### src/rtl/ipf_pkg.sv
// Shared definitions for the IPF pixel-input source: image geometry,
// LCU size codes and lookups, parameter word layout and FSM states.
package ipf_pkg;

  localparam int IMG_W     = 128;
  localparam int ADDR_W    = 14;
  localparam int PAR_W     = 24;
  localparam int LCU_IDX_W = 6;

  // Parameter word layout: {ipf_type[1:0], band_pos[4:0], wo_class, offset[15:0]}
  localparam int PAR_OFFSET_LSB = 0;
  localparam int PAR_OFFSET_W   = 16;
  localparam int PAR_WO_BIT     = 16;
  localparam int PAR_BAND_LSB   = 17;
  localparam int PAR_BAND_W     = 5;
  localparam int PAR_TYPE_LSB   = 22;
  localparam int PAR_TYPE_W     = 2;

  typedef enum logic [1:0] {
    LCU_16 = 2'd0,
    LCU_32 = 2'd1,
    LCU_64 = 2'd2
  } lcu_size_e;

  typedef enum logic [2:0] {
    ST_IDLE,
    ST_FETCH0,
    ST_LOAD0,
    ST_STREAM,
    ST_DRAIN,
    ST_DONE
  } state_e;

  // Size codes 2 and 3 both select 64x64 LCUs.
  function automatic lcu_size_e norm_size(input logic [1:0] cfg);
    case (cfg)
      2'd0:    return LCU_16;
      2'd1:    return LCU_32;
      default: return LCU_64;
    endcase
  endfunction

  // LCU side length minus one (S-1).
  function automatic logic [5:0] lcu_side_m1(input lcu_size_e sz);
    case (sz)
      LCU_16:  return 6'd15;
      LCU_32:  return 6'd31;
      default: return 6'd63;
    endcase
  endfunction

  // LCUs per image side minus one (IMG_W/S - 1).
  function automatic logic [2:0] lcu_per_side_m1(input lcu_size_e sz);
    case (sz)
      LCU_16:  return 3'd7;
      LCU_32:  return 3'd3;
      default: return 3'd1;
    endcase
  endfunction

endpackage

### src/rtl/ipf_addr_gen.sv
// Pixel position counters (col, row, lcu_x, lcu_y) walking the image in
// LCU-raster order, with the size-dependent image address and LCU flags.
module ipf_addr_gen
  import ipf_pkg::*;
(
  input  logic                 clk,
  input  logic                 reset,
  input  lcu_size_e            size,
  input  logic                 clear,
  input  logic                 adv,
  output logic [ADDR_W-1:0]    addr,
  output logic [2:0]           lcu_x,
  output logic [2:0]           lcu_y,
  output logic [LCU_IDX_W-1:0] lcu_idx,
  output logic                 lcu_first,
  output logic                 lcu_last,
  output logic                 frame_last
);

  logic [5:0] col;
  logic [5:0] row;
  logic       col_end;
  logic       row_end;
  logic       x_end;
  logic       y_end;

  assign col_end    = (col == lcu_side_m1(size));
  assign row_end    = (row == lcu_side_m1(size));
  assign x_end      = (lcu_x == lcu_per_side_m1(size));
  assign y_end      = (lcu_y == lcu_per_side_m1(size));
  assign lcu_first  = (col == 6'd0) && (row == 6'd0);
  assign lcu_last   = x_end && y_end;
  assign frame_last = col_end && row_end && lcu_last;

  // Advance col -> row -> lcu_x -> lcu_y by one pixel per enabled cycle.
  // NOTE: state is updated with non-blocking assignments so every counter
  // sees the pre-edge values of the others within the same clock edge.
  always_ff @(posedge clk) begin
    if (reset || clear) begin
      col   <= '0;
      row   <= '0;
      lcu_x <= '0;
      lcu_y <= '0;
    end else if (adv) begin
      if (!col_end) begin
        col <= col + 6'd1;
      end else begin
        col <= '0;
        if (!row_end) begin
          row <= row + 6'd1;
        end else begin
          row <= '0;
          if (!x_end) begin
            lcu_x <= lcu_x + 3'd1;
          end else begin
            lcu_x <= '0;
            lcu_y <= y_end ? 3'd0 : lcu_y + 3'd1;
          end
        end
      end
    end
  end

  // Pack {lcu_y, row, lcu_x, col} with field widths set by the LCU size.
  // NOTE: every output gets a default before the case so no latch is inferred.
  always_comb begin
    addr    = '0;
    lcu_idx = '0;
    case (size)
      LCU_16: begin
        addr    = {lcu_y, row[3:0], lcu_x, col[3:0]};
        lcu_idx = {lcu_y, lcu_x};
      end
      LCU_32: begin
        addr    = {lcu_y[1:0], row[4:0], lcu_x[1:0], col[4:0]};
        lcu_idx = {2'b00, lcu_y[1:0], lcu_x[1:0]};
      end
      default: begin
        addr    = {lcu_y[0], row, lcu_x[0], col};
        lcu_idx = {4'b0000, lcu_y[0], lcu_x[0]};
      end
    endcase
  end

endmodule

### src/rtl/ipf_stream_src.sv
// Host-side IPF pixel source: reads the image in LCU-raster order, streams
// pixels to the IPF with back-pressure, and prefetches per-LCU parameters.
module ipf_stream_src
  import ipf_pkg::*;
(
  input  logic                 clk,
  input  logic                 reset,
  input  logic                 start,
  input  logic [1:0]           lcu_size_cfg,
  output logic                 img_rd_en,
  output logic [ADDR_W-1:0]    img_rd_addr,
  input  logic [7:0]           img_rd_data,
  output logic [LCU_IDX_W-1:0] par_rd_addr,
  input  logic [PAR_W-1:0]     par_rd_data,
  input  logic                 busy,
  output logic                 in_en,
  output logic [7:0]           din,
  output logic [1:0]           ipf_type,
  output logic [4:0]           ipf_band_pos,
  output logic                 ipf_wo_class,
  output logic [15:0]          ipf_offset,
  output logic [2:0]           lcu_x,
  output logic [2:0]           lcu_y,
  output logic [1:0]           lcu_size,
  output logic                 done
);

  state_e                 state;
  lcu_size_e              size_q;
  logic                   rd_vld_q;
  logic                   par_req_q;
  logic                   par_cap_q;
  logic [PAR_W-1:0]       shadow_q;
  logic [PAR_W-1:0]       par_q;
  logic                   issue;
  logic                   frame_start;
  logic [ADDR_W-1:0]      ag_addr;
  logic [2:0]             ag_lcu_x;
  logic [2:0]             ag_lcu_y;
  logic [LCU_IDX_W-1:0]   ag_lcu_idx;
  logic                   ag_lcu_first;
  logic                   ag_lcu_last;
  logic                   ag_frame_last;

  assign frame_start = start && ((state == ST_IDLE) || (state == ST_DONE));
  assign issue       = (state == ST_STREAM) && !busy;

  assign img_rd_en   = issue;
  assign img_rd_addr = ag_addr;

  // Image memory returns data one cycle after the strobe; rd_vld_q marks it.
  assign in_en = rd_vld_q;
  assign din   = rd_vld_q ? img_rd_data : 8'd0;

  assign ipf_type     = par_q[PAR_TYPE_LSB +: PAR_TYPE_W];
  assign ipf_band_pos = par_q[PAR_BAND_LSB +: PAR_BAND_W];
  assign ipf_wo_class = par_q[PAR_WO_BIT];
  assign ipf_offset   = par_q[PAR_OFFSET_LSB +: PAR_OFFSET_W];
  assign lcu_size     = size_q;

  ipf_addr_gen u_addr_gen (
    .clk        (clk),
    .reset      (reset),
    .size       (size_q),
    .clear      (frame_start),
    .adv        (issue),
    .addr       (ag_addr),
    .lcu_x      (ag_lcu_x),
    .lcu_y      (ag_lcu_y),
    .lcu_idx    (ag_lcu_idx),
    .lcu_first  (ag_lcu_first),
    .lcu_last   (ag_lcu_last),
    .frame_last (ag_frame_last)
  );

  // Frame control FSM plus parameter prefetch/shadow and the read-valid pipe.
  always_ff @(posedge clk) begin
    if (reset) begin
      state     <= ST_IDLE;
      size_q    <= LCU_16;
      rd_vld_q  <= 1'b0;
      par_req_q <= 1'b0;
      par_cap_q <= 1'b0;
      shadow_q  <= '0;
      par_q     <= '0;
      par_rd_addr <= '0;
      lcu_x     <= '0;
      lcu_y     <= '0;
      done      <= 1'b0;
    end else begin
      rd_vld_q  <= issue;
      // Prefetched word is valid one cycle after its address is driven.
      par_req_q <= 1'b0;
      par_cap_q <= par_req_q;
      if (par_cap_q) shadow_q <= par_rd_data;

      case (state)
        ST_IDLE, ST_DONE: begin
          if (start) begin
            state       <= ST_FETCH0;
            size_q      <= norm_size(lcu_size_cfg);
            par_rd_addr <= '0;
            done        <= 1'b0;
          end
        end
        ST_FETCH0: state <= ST_LOAD0;
        ST_LOAD0: begin
          shadow_q <= par_rd_data;
          state    <= ST_STREAM;
        end
        ST_STREAM: begin
          if (issue) begin
            if (ag_lcu_first) begin
              // Outputs switch as pixel 0 of this LCU is read, so they
              // line up with its in_en cycle; then fetch the next LCU's word.
              par_q <= shadow_q;
              lcu_x <= ag_lcu_x;
              lcu_y <= ag_lcu_y;
              if (!ag_lcu_last) begin
                par_rd_addr <= ag_lcu_idx + 6'd1;
                par_req_q   <= 1'b1;
              end
            end
            if (ag_frame_last) state <= ST_DRAIN;
          end
        end
        ST_DRAIN: begin
          state <= ST_DONE;
          done  <= 1'b1;
        end
        default: state <= ST_IDLE;
      endcase
    end
  end

endmodule

### config.mk
export PLATFORM = asap7
export DESIGN_NAME = ipf_stream_src
export DESIGN_NICKNAME = d
export VERILOG_FILES = /design/src/rtl/ipf_pkg.sv /design/src/rtl/ipf_addr_gen.sv /design/src/rtl/ipf_stream_src.sv
export SDC_FILE = /design/constraint.sdc
export NUM_CORES = 1
export LEC_CHECK = 0
export BUFFER_PORTS_ARGS = -buffer_cell BUFx2_ASAP7_75t_R
export CORE_ASPECT_RATIO = 0.8
export CORE_MARGIN = 1.2
export CORE_UTILIZATION = 50
export CORNER = TC
export DETAILED_ROUTE_END_ITERATION = 16
export GPL_ROUTABILITY_DRIVEN = 0
export PLACE_DENSITY = 0.87
export SYNTH_ARGS = -nofsm -noshare
export SYNTH_HDL_FRONTEND = slang
export SYNTH_SLANG_ARGS = --single-unit
export TNS_END_PERCENT = 20
### constraint.sdc
# times in ps, capacitances in fF
create_clock -name clk -period 290 [get_ports clk]
set_clock_uncertainty 5 [all_clocks]
set_input_delay 29 -clock clk [delete_from_list [all_inputs] [get_ports clk]]
set_output_delay 29 -clock clk [all_outputs]
set_load 0.5 [all_outputs]
==> metrics.md, run 1 <==
| Metric | Value |
|---|---|
| Top cell type by total area after synthesis | `DFFHQNx1_ASAP7_75t_R` |
| Initial cell density of the core | `0.510` |
| RSZ-0062 raised after global routing | `yes` |
| Area growth from synthesis to final layout | `32.2%` |
| Critical path fanouts, max | `8` |
| Final worst path period share | `1.04` |
| Row Count | `36` |
| Clock latency of the later-clocked register in the worst-skew pair | `67 ps` |
| Number of cells in the design after placement | `663` |
| Chip Width | `14.8 um` |
| Post-Synthesis Mean Instance Area | `0.127 um2` |
| Max transition margin | `0.725` |
| Hold Crit Class | `in -> reg` |
| Required time at the endpoint of the critical path | `341 ps` |
| Highest Clock Rate | `3330 MHz` |
| Count of state elements after synthesis | `87` |
| Yosys Warn Count | `1` |
| Final total negative setup slack | `-28.0 ps` |
| Crit Path Category | `reg -> reg` |
| Slew Limit Fails | `0` |
| Drt total wl | `1410 um` |
| Post-synthesis net count | `520` |
| Final setup violation count | `9` |
| Sequential element share of the synthesized area | `0.415` |
| TritonCTS clock tree | `built` |
| DPL Wire Length | `970 um` |
| Leakage component of the power | `0.0885 uW` |
| Predominant post-synthesis flop cell | `DFFHQNx1_ASAP7_75t_R` |
| Area inside the core boundary | `120 um2` |
| Arrival @ worst endpoint | `351 ps` |
| CTS sink cnt | `87` |
| Crit path capture type | `flop` |
| DRC violation count after routing | `0` |
| Fraction of final layout cells sized beyond drive strength 1 | `0.542` |
| Vertical die dimension | `12.3 um` |
| First-pass GRT wire length | `2130 um` |
| Total via count after detailed routing | `4,983` |
| Diode insertion count for antenna repair | `0` |
| R2r setup slk | `-11 ps` |
| Buffer type at the clock tree root | `BUFx4_ASAP7_75t_R` |
| Detailed Routing Iterations Pass 1 | `4` |
| Ranking of synthesized cells by area | `DFFHQNx1_ASAP7_75t_R 42%, OA211x2_ASAP7_75t_R 13%, NAND2x1_ASAP7_75t_R 10%, BUFx2_ASAP7_75t_R 4.5%, INVx1_ASAP7_75t_R 4.4%` |
| Iter 0 DRT Violations | `88` |
| Least setup slack across all paths after layout | `-10.6 ps` |
| Clock slew seen by the registers of the worst setup and hold paths | `28 ps` |
| Number of global-route vias before repair | `4,613` |
| IO Port Bufs | `100` |
| I/O pin count | `101` |
| Min-Delay Endpoint | `shadow_q[10]` |
| Violations in the final reports | `setup timing` |
| Final nets | `703` |
| Capture point of the worst reg-to-reg path | `u_addr_gen.lcu_y[2]` |
| Total track usage | `0.0912` |
| Post-synth top area share | `0.415` |
| Vias per cell | `6.72` |
| Number of buffers created by CTS | `9` |
| Deepest clock path buffer count | `2` |
| Slew at the pin closest to its max-slew limit | `87.9 ps` |
| CTS H-Tree Depth | `3` |
| Async SR Flop Fraction | `0` |
| Cell depth of the worst hold path | `3` |
| Power per standard cell area | `9150 nW/um2` |
| Maximum number of pins on one net before global-route repair | `55` |
| Reported max-cap violation count | `0` |
| Worst reg-to-reg path cell count | `8` |
| Synthesized instance count | `482` |
| Unique masters post-synth | `31` |
| Post-detailed-route count of antenna-violating nets | `0` |
| Finished Layout Cells | `742` |
| Run status | `finished, violations left` |
| Total overflow reported by the global router | `0` |
| Final worst path period need | `301 ps` |
| Mapped cell area | `61.1 um2` |
| Area of the die | `181 um2` |
| Mean routed wirelength per cell | `1.89 um` |
| Startpoint of the worst-slack reg-to-reg timing path | `lcu_size[0]` |
| Final number of hold-violating endpoints | `0` |
| Startpoint types | `flop` |
| Peak supply drop | `2.90 mV` |
| Startpoint of the most critical hold path | `par_rd_data[10]` |
-- per-layer routing --
metal	up-vias	GRT usage	share of wire	wire length (um)
M7	-	0	0	0
M4	70	0.0365	0.11	151
M3	311	0.180	0.48	680
M5	0	0.0360	0.041	58
M2	2623	0.194	0.37	515
M1	1979	-	-	-
M6	0	0	0	0
-- timing repair --
| action | 4_1_cts | 5_1_grt |
|---|---|---|
| setup endpoints to repair | 43 | 48 |
| setup buffers | 9 | 2 |
| cloned | 0 | 1 |
| resized for setup | 13 | 10 |
| pin swaps | 11 | 13 |
| hold buffers | 30 | 21 |
| endpoints found under the hold margin | 29 | 21 |
-- placed cells by master, fill, tap and decap left out, types with 2 or more instances in the layout --
master,netlist,final
XNOR2x2_ASAP7_75t_R,6,6
OR4x1_ASAP7_75t_R,7,7
OA21x2_ASAP7_75t_R,11,11
BUFx2_ASAP7_75t_R,38,147
INVx2_ASAP7_75t_R,1,3
INVx3_ASAP7_75t_R,0,3
NAND2x2_ASAP7_75t_R,0,4
AOI21x1_ASAP7_75t_R,6,6
AND2x2_ASAP7_75t_R,23,22
AND3x2_ASAP7_75t_R,2,2
BUFx3_ASAP7_75t_R,4,54
AND5x1_ASAP7_75t_R,3,2
AO21x1_ASAP7_75t_R,16,15
AND3x4_ASAP7_75t_R,0,2
AND3x1_ASAP7_75t_R,15,13
BUFx24_ASAP7_75t_R,0,2
OR3x1_ASAP7_75t_R,13,13
OAI21x1_ASAP7_75t_R,8,8
BUFx4_ASAP7_75t_R,0,9
AND4x1_ASAP7_75t_R,15,15
DFFHQNx1_ASAP7_75t_R,87,87
OA211x2_ASAP7_75t_R,66,66
OR2x2_ASAP7_75t_R,4,4
NAND2x1_ASAP7_75t_R,70,66
INVx6_ASAP7_75t_R,0,2
OR5x1_ASAP7_75t_R,3,3
BUFx6f_ASAP7_75t_R,1,12
NOR2x1_ASAP7_75t_R,9,8
INVx1_ASAP7_75t_R,62,60
XOR2x2_ASAP7_75t_R,5,5
-- cell type report --
type	instances	area, um2
Sequential cell	87	25.4
Fill cell	566	39.0
Clock buffer	11	1.47
Clock inverter	5	0.452
Tap cell	72	2.10
Multi-Input combinational cell	289	30.6
Timing Repair Buffer	215	17.9
Inverter	63	2.80
-- report_power, final --
group	switching, uW	internal (uW)
logic	53.0	65.6
registers	9.48	374
clock network	131	106
total	194	545
-- worst max-delay path, cell delays in order (launching register included) --
cell and delay, ps:
DFFHQNx1_ASAP7_75t_R 58, BUFx6f_ASAP7_75t_R 26, BUFx6f_ASAP7_75t_R 20, XOR2x2_ASAP7_75t_R 26, OR3x1_ASAP7_75t_R 29, AO21x1_ASAP7_75t_R 31
NOR3x2_ASAP7_75t_R 28, AND5x1_ASAP7_75t_R 45, OA21x2_ASAP7_75t_R 22
-- kinds of logic (layout without fill, tap and decap cells) --
| family | after synthesis | after routing | synth area share |
|---|---|---|---|
| AND/OR/NAND/NOR | 167 | 167 | 0.253 |
| AO/OA/AOI/OAI | 110 | 110 | 0.201 |
| buffers and inverters | 106 | 294 | 0.0988 |
| flip-flops | 87 | 87 | 0.415 |
| XOR/XNOR | 12 | 12 | 0.0317 |
-- worst max path at each step --
stage | slack [ps] | startpoint | endpoint
after global routing | -16 | state[1] | u_addr_gen.lcu_y[2]
final | -11 | lcu_size[0] | u_addr_gen.lcu_y[2]
after global placement | -13 | state[0] | u_addr_gen.lcu_y[2]
after CTS | -9 | state[1] | u_addr_gen.lcu_y[2]
after detailed placement | -18 | state[1] | u_addr_gen.lcu_y[2]
after floorplan | -40 | state[1] | u_addr_gen.lcu_y[2]
-- cells in the mapped netlist (2+ instances only) --
cell,instances
DFFHQNx1_ASAP7_75t_R,87
AND5x1_ASAP7_75t_R,3
AND4x1_ASAP7_75t_R,15
OR4x1_ASAP7_75t_R,7
OA21x2_ASAP7_75t_R,11
OR5x1_ASAP7_75t_R,3
OAI21x1_ASAP7_75t_R,8
XOR2x2_ASAP7_75t_R,5
BUFx2_ASAP7_75t_R,38
OA211x2_ASAP7_75t_R,66
NAND2x1_ASAP7_75t_R,70
OR3x1_ASAP7_75t_R,13
INVx1_ASAP7_75t_R,62
NOR2x1_ASAP7_75t_R,9
AND3x1_ASAP7_75t_R,15
AND3x2_ASAP7_75t_R,2
AOI21x1_ASAP7_75t_R,6
XNOR2x2_ASAP7_75t_R,6
AND2x2_ASAP7_75t_R,23
OR2x2_ASAP7_75t_R,4
AO21x1_ASAP7_75t_R,16
BUFx3_ASAP7_75t_R,4
-- sequential cells by signal, indices dropped and copies added, names as in the netlist, 3 cells and up --
name	cells
u_addr_gen.row	6
u_addr_gen.col	6
par_rd_addr	6
lcu_x	3
par_q	24
shadow_q	24
state	3
u_addr_gen.lcu_y	3
u_addr_gen.lcu_x	3
lcu_y	3
-- per-stage QoR --
stage	power, uW	hold slack, ps	cell area [um2]	setup WS [ps]	utilization
global route	756	0.265	80.7	-16.0	0.674
CTS	732	0.541	78.1	-9.45	0.653
floorplan	470	18.7	61.4	-39.5	-
finish	739	4.14	80.7	-10.6	0.674
detailed placement	498	45.1	72.7	-18.2	0.607
global placement	496	44.9	72.7	-13.1	0.607
Note: power is estimated with default switching activity, not from simulation.
==> run 2: changes to the inputs <==
Settings changed: RECOVER_POWER set to 25.
==> run 2 against run 1 <==
The run still ends with setup timing unresolved. Core utilization hardly changed. Die area stayed put. Sequential share of layout area hardly changed. Total power hardly changed. Final area hardly changed. Sequential cell count stayed put. Critical path type unchanged. Largest cell class unchanged. Highest routed layer unchanged.
==> metrics.md, run 2 (synthesis gave the netlist of run 1 again) <==
| Metric | Value |
|---|---|
| Run status | `finished, violations left` |
| Violations in the final reports | `setup timing` |
| Register Area | `25.4 um2` |
| Critical path fanouts, max | `8` |
| Final nets | `703` |
| Overall power after layout | `739 uW` |
| Slew Limit Fails | `0` |
| Maximum number of pins on one net before global-route repair | `55` |
| Area growth from synthesis to final layout | `32.1%` |
| IO Port Bufs | `100` |
| Deepest clock path buffer count | `2` |
| Required time at the endpoint of the critical path | `341 ps` |
| Cell depth of the worst hold path | `3` |
| Clock slew seen by the registers of the worst setup and hold paths | `28 ps` |
| Final worst path period need | `301 ps` |
| Number of buffers created by CTS | `9` |
| Iter 0 DRT Violations | `88` |
| Power per standard cell area | `9150 nW/um2` |
| Worst reg-to-reg path cell count | `8` |
| First-pass GRT wire length | `2130 um` |
| Chip Width | `14.8 um` |
| Max transition margin | `0.725` |
| CTS H-Tree Depth | `3` |
| Mean routed wirelength per cell | `1.89 um` |
| DPL Wire Length | `970 um` |
| Final worst path period share | `1.04` |
| Final number of hold-violating endpoints | `0` |
| Peak supply drop | `2.90 mV` |
| Initial cell density of the core | `0.510` |
| Clock latency of the later-clocked register in the worst-skew pair | `67 ps` |
| RSZ-0062 raised after global routing | `yes` |
| Total track usage | `0.0912` |
| Startpoint types | `flop` |
| Total via count after detailed routing | `4,985` |
| Total cell area at the placement stage | `72.7 um2` |
| Cell area after layout | `80.7 um2` |
| Leakage component of the power | `0.0884 uW` |
| Drt total wl | `1410 um` |
| CTS sink cnt | `87` |
| DRC violation count after routing | `0` |
| Detailed Routing Iterations Pass 1 | `4` |
| Crit path capture type | `flop` |
| Area of the die | `181 um2` |
| Area inside the core boundary | `120 um2` |
| Reported max-cap violation count | `0` |
| Min-Delay Endpoint | `shadow_q[10]` |
| Startpoint of the most critical hold path | `par_rd_data[10]` |
| Vertical die dimension | `12.3 um` |
| Row Count | `36` |
| Post-detailed-route count of antenna-violating nets | `0` |
| Total overflow reported by the global router | `0` |
| Arrival @ worst endpoint | `351 ps` |
| Highest Clock Rate | `3330 MHz` |
| Filler Cells Inserted | `566` |
| Number of global-route vias before repair | `4,613` |
| Number of cells in the design after placement | `663` |
| Vias per cell | `6.72` |
| Commonest non-fill, non-tap cells in the layout | `149 x BUFx2_ASAP7_75t_R, 87 x DFFHQNx1_ASAP7_75t_R, 66 x OA211x2_ASAP7_75t_R, 66 x NAND2x1_ASAP7_75t_R, 60 x INVx1_ASAP7_75t_R` |
| Finished Layout Cells | `742` |
| Capture point of the worst reg-to-reg path | `u_addr_gen.lcu_y[2]` |
| R2r setup slk | `-11 ps` |
| Startpoint of the worst-slack reg-to-reg timing path | `lcu_size[0]` |
| Most common cell after layout, fill and taps aside | `BUFx2_ASAP7_75t_R` |
| Buffer type at the clock tree root | `BUFx4_ASAP7_75t_R` |
| Area occupied by multi-input gates | `30.6 um2` |
| Final setup violation count | `9` |
| Least setup slack across all paths after layout | `-10.6 ps` |
| Fraction of final layout cells sized beyond drive strength 1 | `0.542` |
| Slew at the pin closest to its max-slew limit | `87.9 ps` |
| Hold Crit Class | `in -> reg` |
| Worst slack, placed | `-18.2 ps` |
| Diode insertion count for antenna repair | `0` |
| TritonCTS clock tree | `built` |
| Crit Path Category | `reg -> reg` |
| I/O pin count | `101` |
| Post-route worst hold slack | `4.14 ps` |
| Top Registers | `par_q: 24 flops, shadow_q: 24 flops` |
run 2: cell count changes in the layout (fill, tap and decap cells not counted):
cell / change
BUFx2_ASAP7_75t_R: +2
BUFx3_ASAP7_75t_R: -2
run 2: cell type report:
class                      instances  area share
tap                               72      0.0260
inverter                          63      0.0347
clock buffer                      11      0.0183
timing repair buffer             215       0.222
sequential                        87       0.314
multi-input combinational        289       0.379
clock inverter                     5     0.00560
run 2: metrics by stage:
stage | util | TNS (ps)
after floorplan | - | -615
after global placement | 0.607 | -38.9
after detailed placement | 0.607 | -97.5
after CTS | 0.653 | -26.0
after global routing | 0.674 | -111
final | 0.674 | -27.9
run 2: per-layer routing:
metal	wire length, um	vias to the layer above	track usage
M4	151	70	0.0365
M5	58	0	0.0360
M2	515	2625	0.194
M1	-	1979	-
M3	680	311	0.180
M7	0	-	0
M6	0	0	0
run 2: worst max-delay path, stage by stage, from the launching register on:
cell and delay [ps]:
DFFHQNx1_ASAP7_75t_R 58, BUFx6f_ASAP7_75t_R 26, BUFx6f_ASAP7_75t_R 20, XOR2x2_ASAP7_75t_R 26
OR3x1_ASAP7_75t_R 29, AO21x1_ASAP7_75t_R 31, NOR3x2_ASAP7_75t_R 28, AND5x1_ASAP7_75t_R 45
OA21x2_ASAP7_75t_R 22
run 2: worst max-delay path by stage:
stage | startpoint | endpoint | slack (ps) | depth (start not counted)
2_1_floorplan | state[1] | u_addr_gen.lcu_y[2] | -40 | 6
3_3_place_gp | state[0] | u_addr_gen.lcu_y[2] | -13 | 6
3_5_place_dp | state[1] | u_addr_gen.lcu_y[2] | -18 | 6
4_1_cts | state[1] | u_addr_gen.lcu_y[2] | -9 | 6
5_1_grt | state[1] | u_addr_gen.lcu_y[2] | -16 | 6
6_report | lcu_size[0] | u_addr_gen.lcu_y[2] | -11 | 8
run 2: power by group:
group / switching (uW) / internal (uW) / leakage [uW]
Clock: 131 / 106 / 0.00246
Combinational: 53.0 / 65.5 / 0.0667
Sequential: 9.47 / 374 / 0.0192
run 2: what timing repair did:
| action | in CTS | in global routing |
|---|---|---|
| pin swaps | 11 | 13 |
| endpoints found under the hold margin | 29 | 21 |
| hold buffers | 30 | 21 |
| setup buffers | 9 | 2 |
| gates resized for setup | 13 | 10 |
| setup endpoints to repair | 43 | 48 |
| cloned | 0 | 1 |
==> run 3: changes to the inputs <==
Settings changed: BUFFER_PORTS_ARGS -buffer_cell BUFx2_ASAP7_75t_R to not set, CORE_UTILIZATION 50 to 57, DONT_BUFFER_PORTS set to 1.
==> run 3 against run 2 <==
The run still ends with setup timing unresolved. Critical endpoint unchanged. Final area is 9.5% lower. Die area decreased by 10%. Cell count down 13%. Sequential share of layout area up 3.3 points. Combinational power fell by 10%. Via count is 7.1% lower. Clock power up 4%. Highest routed layer unchanged. Global-route usage is 0.41 points higher. Core utilization increased by 3.8 points. Sequential power hardly changed. Largest power group unchanged. Routed wire length is 9.6% lower. Worst hold slack got worse by 0.60 ps.
==> metrics.md, run 3 (synthesis gave the netlist of run 1 again) <==
| Metric | Value |
|---|---|
| Iter 0 DRT Violations | `80` |
| Least setup slack across all paths after layout | `-15.6 ps` |
| I/O pin count | `101` |
| Max transition margin | `0.678` |
| CTS H-Tree Depth | `3` |
| Overall power after layout | `737 uW` |
| Crit Path Category | `reg -> reg` |
| Maximum number of pins on one net before global-route repair | `49` |
| Area of the die | `163 um2` |
| Highest Clock Rate | `3270 MHz` |
| Commonest non-fill, non-tap cells in the layout | `87 x DFFHQNx1_ASAP7_75t_R, 69 x NAND2x1_ASAP7_75t_R, 66 x OA211x2_ASAP7_75t_R, 62 x BUFx2_ASAP7_75t_R, 60 x INVx1_ASAP7_75t_R` |
| TritonCTS clock tree | `built` |
| Final total negative setup slack | `-65.7 ps` |
| Slew Limit Fails | `0` |
| Fraction of final layout cells sized beyond drive strength 1 | `0.460` |
| Detailed Routing Iterations Pass 1 | `4` |
| RSZ-0062 raised after global routing | `yes` |
| Total via count after detailed routing | `4,630` |
| Violations in the final reports | `setup timing` |
| Filler Cells Inserted | `508` |
| Number of cells in the design after placement | `560` |
| Routed length on M4 | `156 um` |
| Required time at the endpoint of the critical path | `338 ps` |
| Deepest clock path buffer count | `2` |
| Cell-by-cell listing of the critical path | `OR2x2 -> OR4x1 -> OR5x1 -> NOR3x2 -> AND5x1 -> OA21x2` |
| Chip Width | `14.0 um` |
| Top Registers | `par_q: 24 flops, shadow_q: 24 flops` |
| Reported max-cap violation count | `0` |
| Mean routed wirelength per cell | `1.97 um` |
| Register Area | `25.4 um2` |
| Worst stage delay on the critical path | `66 ps` |
| CP top delay family | `simple AND/OR/NAND/NOR gates` |
| Area inside the core boundary | `102 um2` |
| CTS sink cnt | `87` |
| Post-detailed-route count of antenna-violating nets | `0` |
| Finished Layout Cells | `644` |
| Leakage component of the power | `0.0767 uW` |
| Total overflow reported by the global router | `0` |
| Startpoint types | `flop` |
| Drt total wl | `1270 um` |
| Clock latency of the later-clocked register in the worst-skew pair | `65 ps` |
| WL M2 | `468 um` |
| Number of buffers and inverters on the critical path | `0` |
| Crit path capture type | `flop` |
| Total track usage | `0.0953` |
| Run status | `finished, violations left` |
| Critical path fanouts, max | `8` |
| Power per standard cell area | `10,100 nW/um2` |
| Slew at the pin closest to its max-slew limit | `103 ps` |
| Area occupied by multi-input gates | `30.1 um2` |
| DPL Wire Length | `904 um` |
| First-pass GRT wire length | `1990 um` |
| Most common cell after layout, fill and taps aside | `DFFHQNx1_ASAP7_75t_R` |
| Vias per cell | `7.19` |
| Arrival @ worst endpoint | `354 ps` |
| Buffer type at the clock tree root | `BUFx4_ASAP7_75t_R` |
| Final design utilization | `0.712` |
| Peak supply drop | `3.84 mV` |
| Initial cell density of the core | `0.596` |
| Final number of hold-violating endpoints | `0` |
| Number of global-route vias before repair | `4,164` |
| Cell with the largest stage delay on the worst path | `OR5x1_ASAP7_75t_R` |
| DRC violation count after routing | `0` |
| Area growth from synthesis to final layout | `19.5%` |
| Hold Crit Class | `in -> reg` |
| Final nets | `611` |
| Clock slew seen by the registers of the worst setup and hold paths | `25 ps` |
| Final worst path period share | `1.05` |
| Vertical die dimension | `11.7 um` |
| Final setup violation count | `8` |
| IO Port Bufs | `0` |
| Number of buffers created by CTS | `9` |
| Total M3 wirelength after detailed routing | `598 um` |
| Row Count | `33` |
| Final worst path period need | `306 ps` |
| Diode insertion count for antenna repair | `0` |
==> run 3: cell count changes in the layout (fill, tap and decap cells not counted), moves of 2 or more <==
cell	change
BUFx2_ASAP7_75t_R	-87
INVx3_ASAP7_75t_R	-2
INVx6_ASAP7_75t_R	-2
NAND2x1_ASAP7_75t_R	+3
NAND2x2_ASAP7_75t_R	-3
==> run 3: stage by stage <==
stage / worst slack (ps) / hold WS (ps) / instance area [um2]
floorplan: -39.5 / 18.7 / 61.4
global placement: -14.0 / 19.6 / 65.4
detailed placement: -16.9 / 20.0 / 65.4
CTS: -14.0 / 0.259 / 72.5
global route: -22.6 / 0.667 / 73.0
finish: -15.6 / 3.54 / 73.0
==> run 3: worst register-to-register path: stages (launching register included) <==
cell and delay (ps):
DFFHQNx1_ASAP7_75t_R 57, OR2x2_ASAP7_75t_R 28, OR4x1_ASAP7_75t_R 42, OR5x1_ASAP7_75t_R 66
NOR3x2_ASAP7_75t_R 30, AND5x1_ASAP7_75t_R 45, OA21x2_ASAP7_75t_R 22
==> run 3: worst paths after layout <==
path | start | to | slack, ps | depth (start not counted)
max | state[0] | u_addr_gen.lcu_y[2] | -16 | 6
min reg2reg | par_req_q | par_cap_q | 42 | 1
max reg2reg | state[0] | u_addr_gen.lcu_y[2] | -16 | 6
min | reset | lcu_size[0] | 4 | 4
==> run 3: layout make-up <==
cell class / count / area share
inverter: 63 / 0.0384
multi-input combinational: 289 / 0.413
clock buffer: 14 / 0.0256
sequential: 87 / 0.348
tap: 66 / 0.0264
clock inverter: 2 / 0.00539
timing repair buffer: 123 / 0.144
==> run 3: power by group <==
part	switching [uW]	total, uW	internal, uW
clock network	121	246	124
logic	49.3	107	57.9
registers	9.97	384	374
==> run 3: timing repair <==
item / in CTS / in global routing
hold buffers: 60 / 1
gates resized for setup: 3 / 3
setup buffers: 4 / 3
pin swaps: 6 / 8
setup endpoints to repair: 42 / 42
endpoints found under the hold margin: 31 / 1
==> run 3: layer usage <==
layer | vias to the layer above | part of all wire | GRT usage
M4 | 60 | 0.12 | 0.0368
M6 | 0 | 0 | 0
M3 | 327 | 0.47 | 0.183
M5 | 0 | 0.039 | 0.0295
M1 | 1796 | - | -
M7 | - | 0 | 0
M2 | 2447 | 0.37 | 0.216
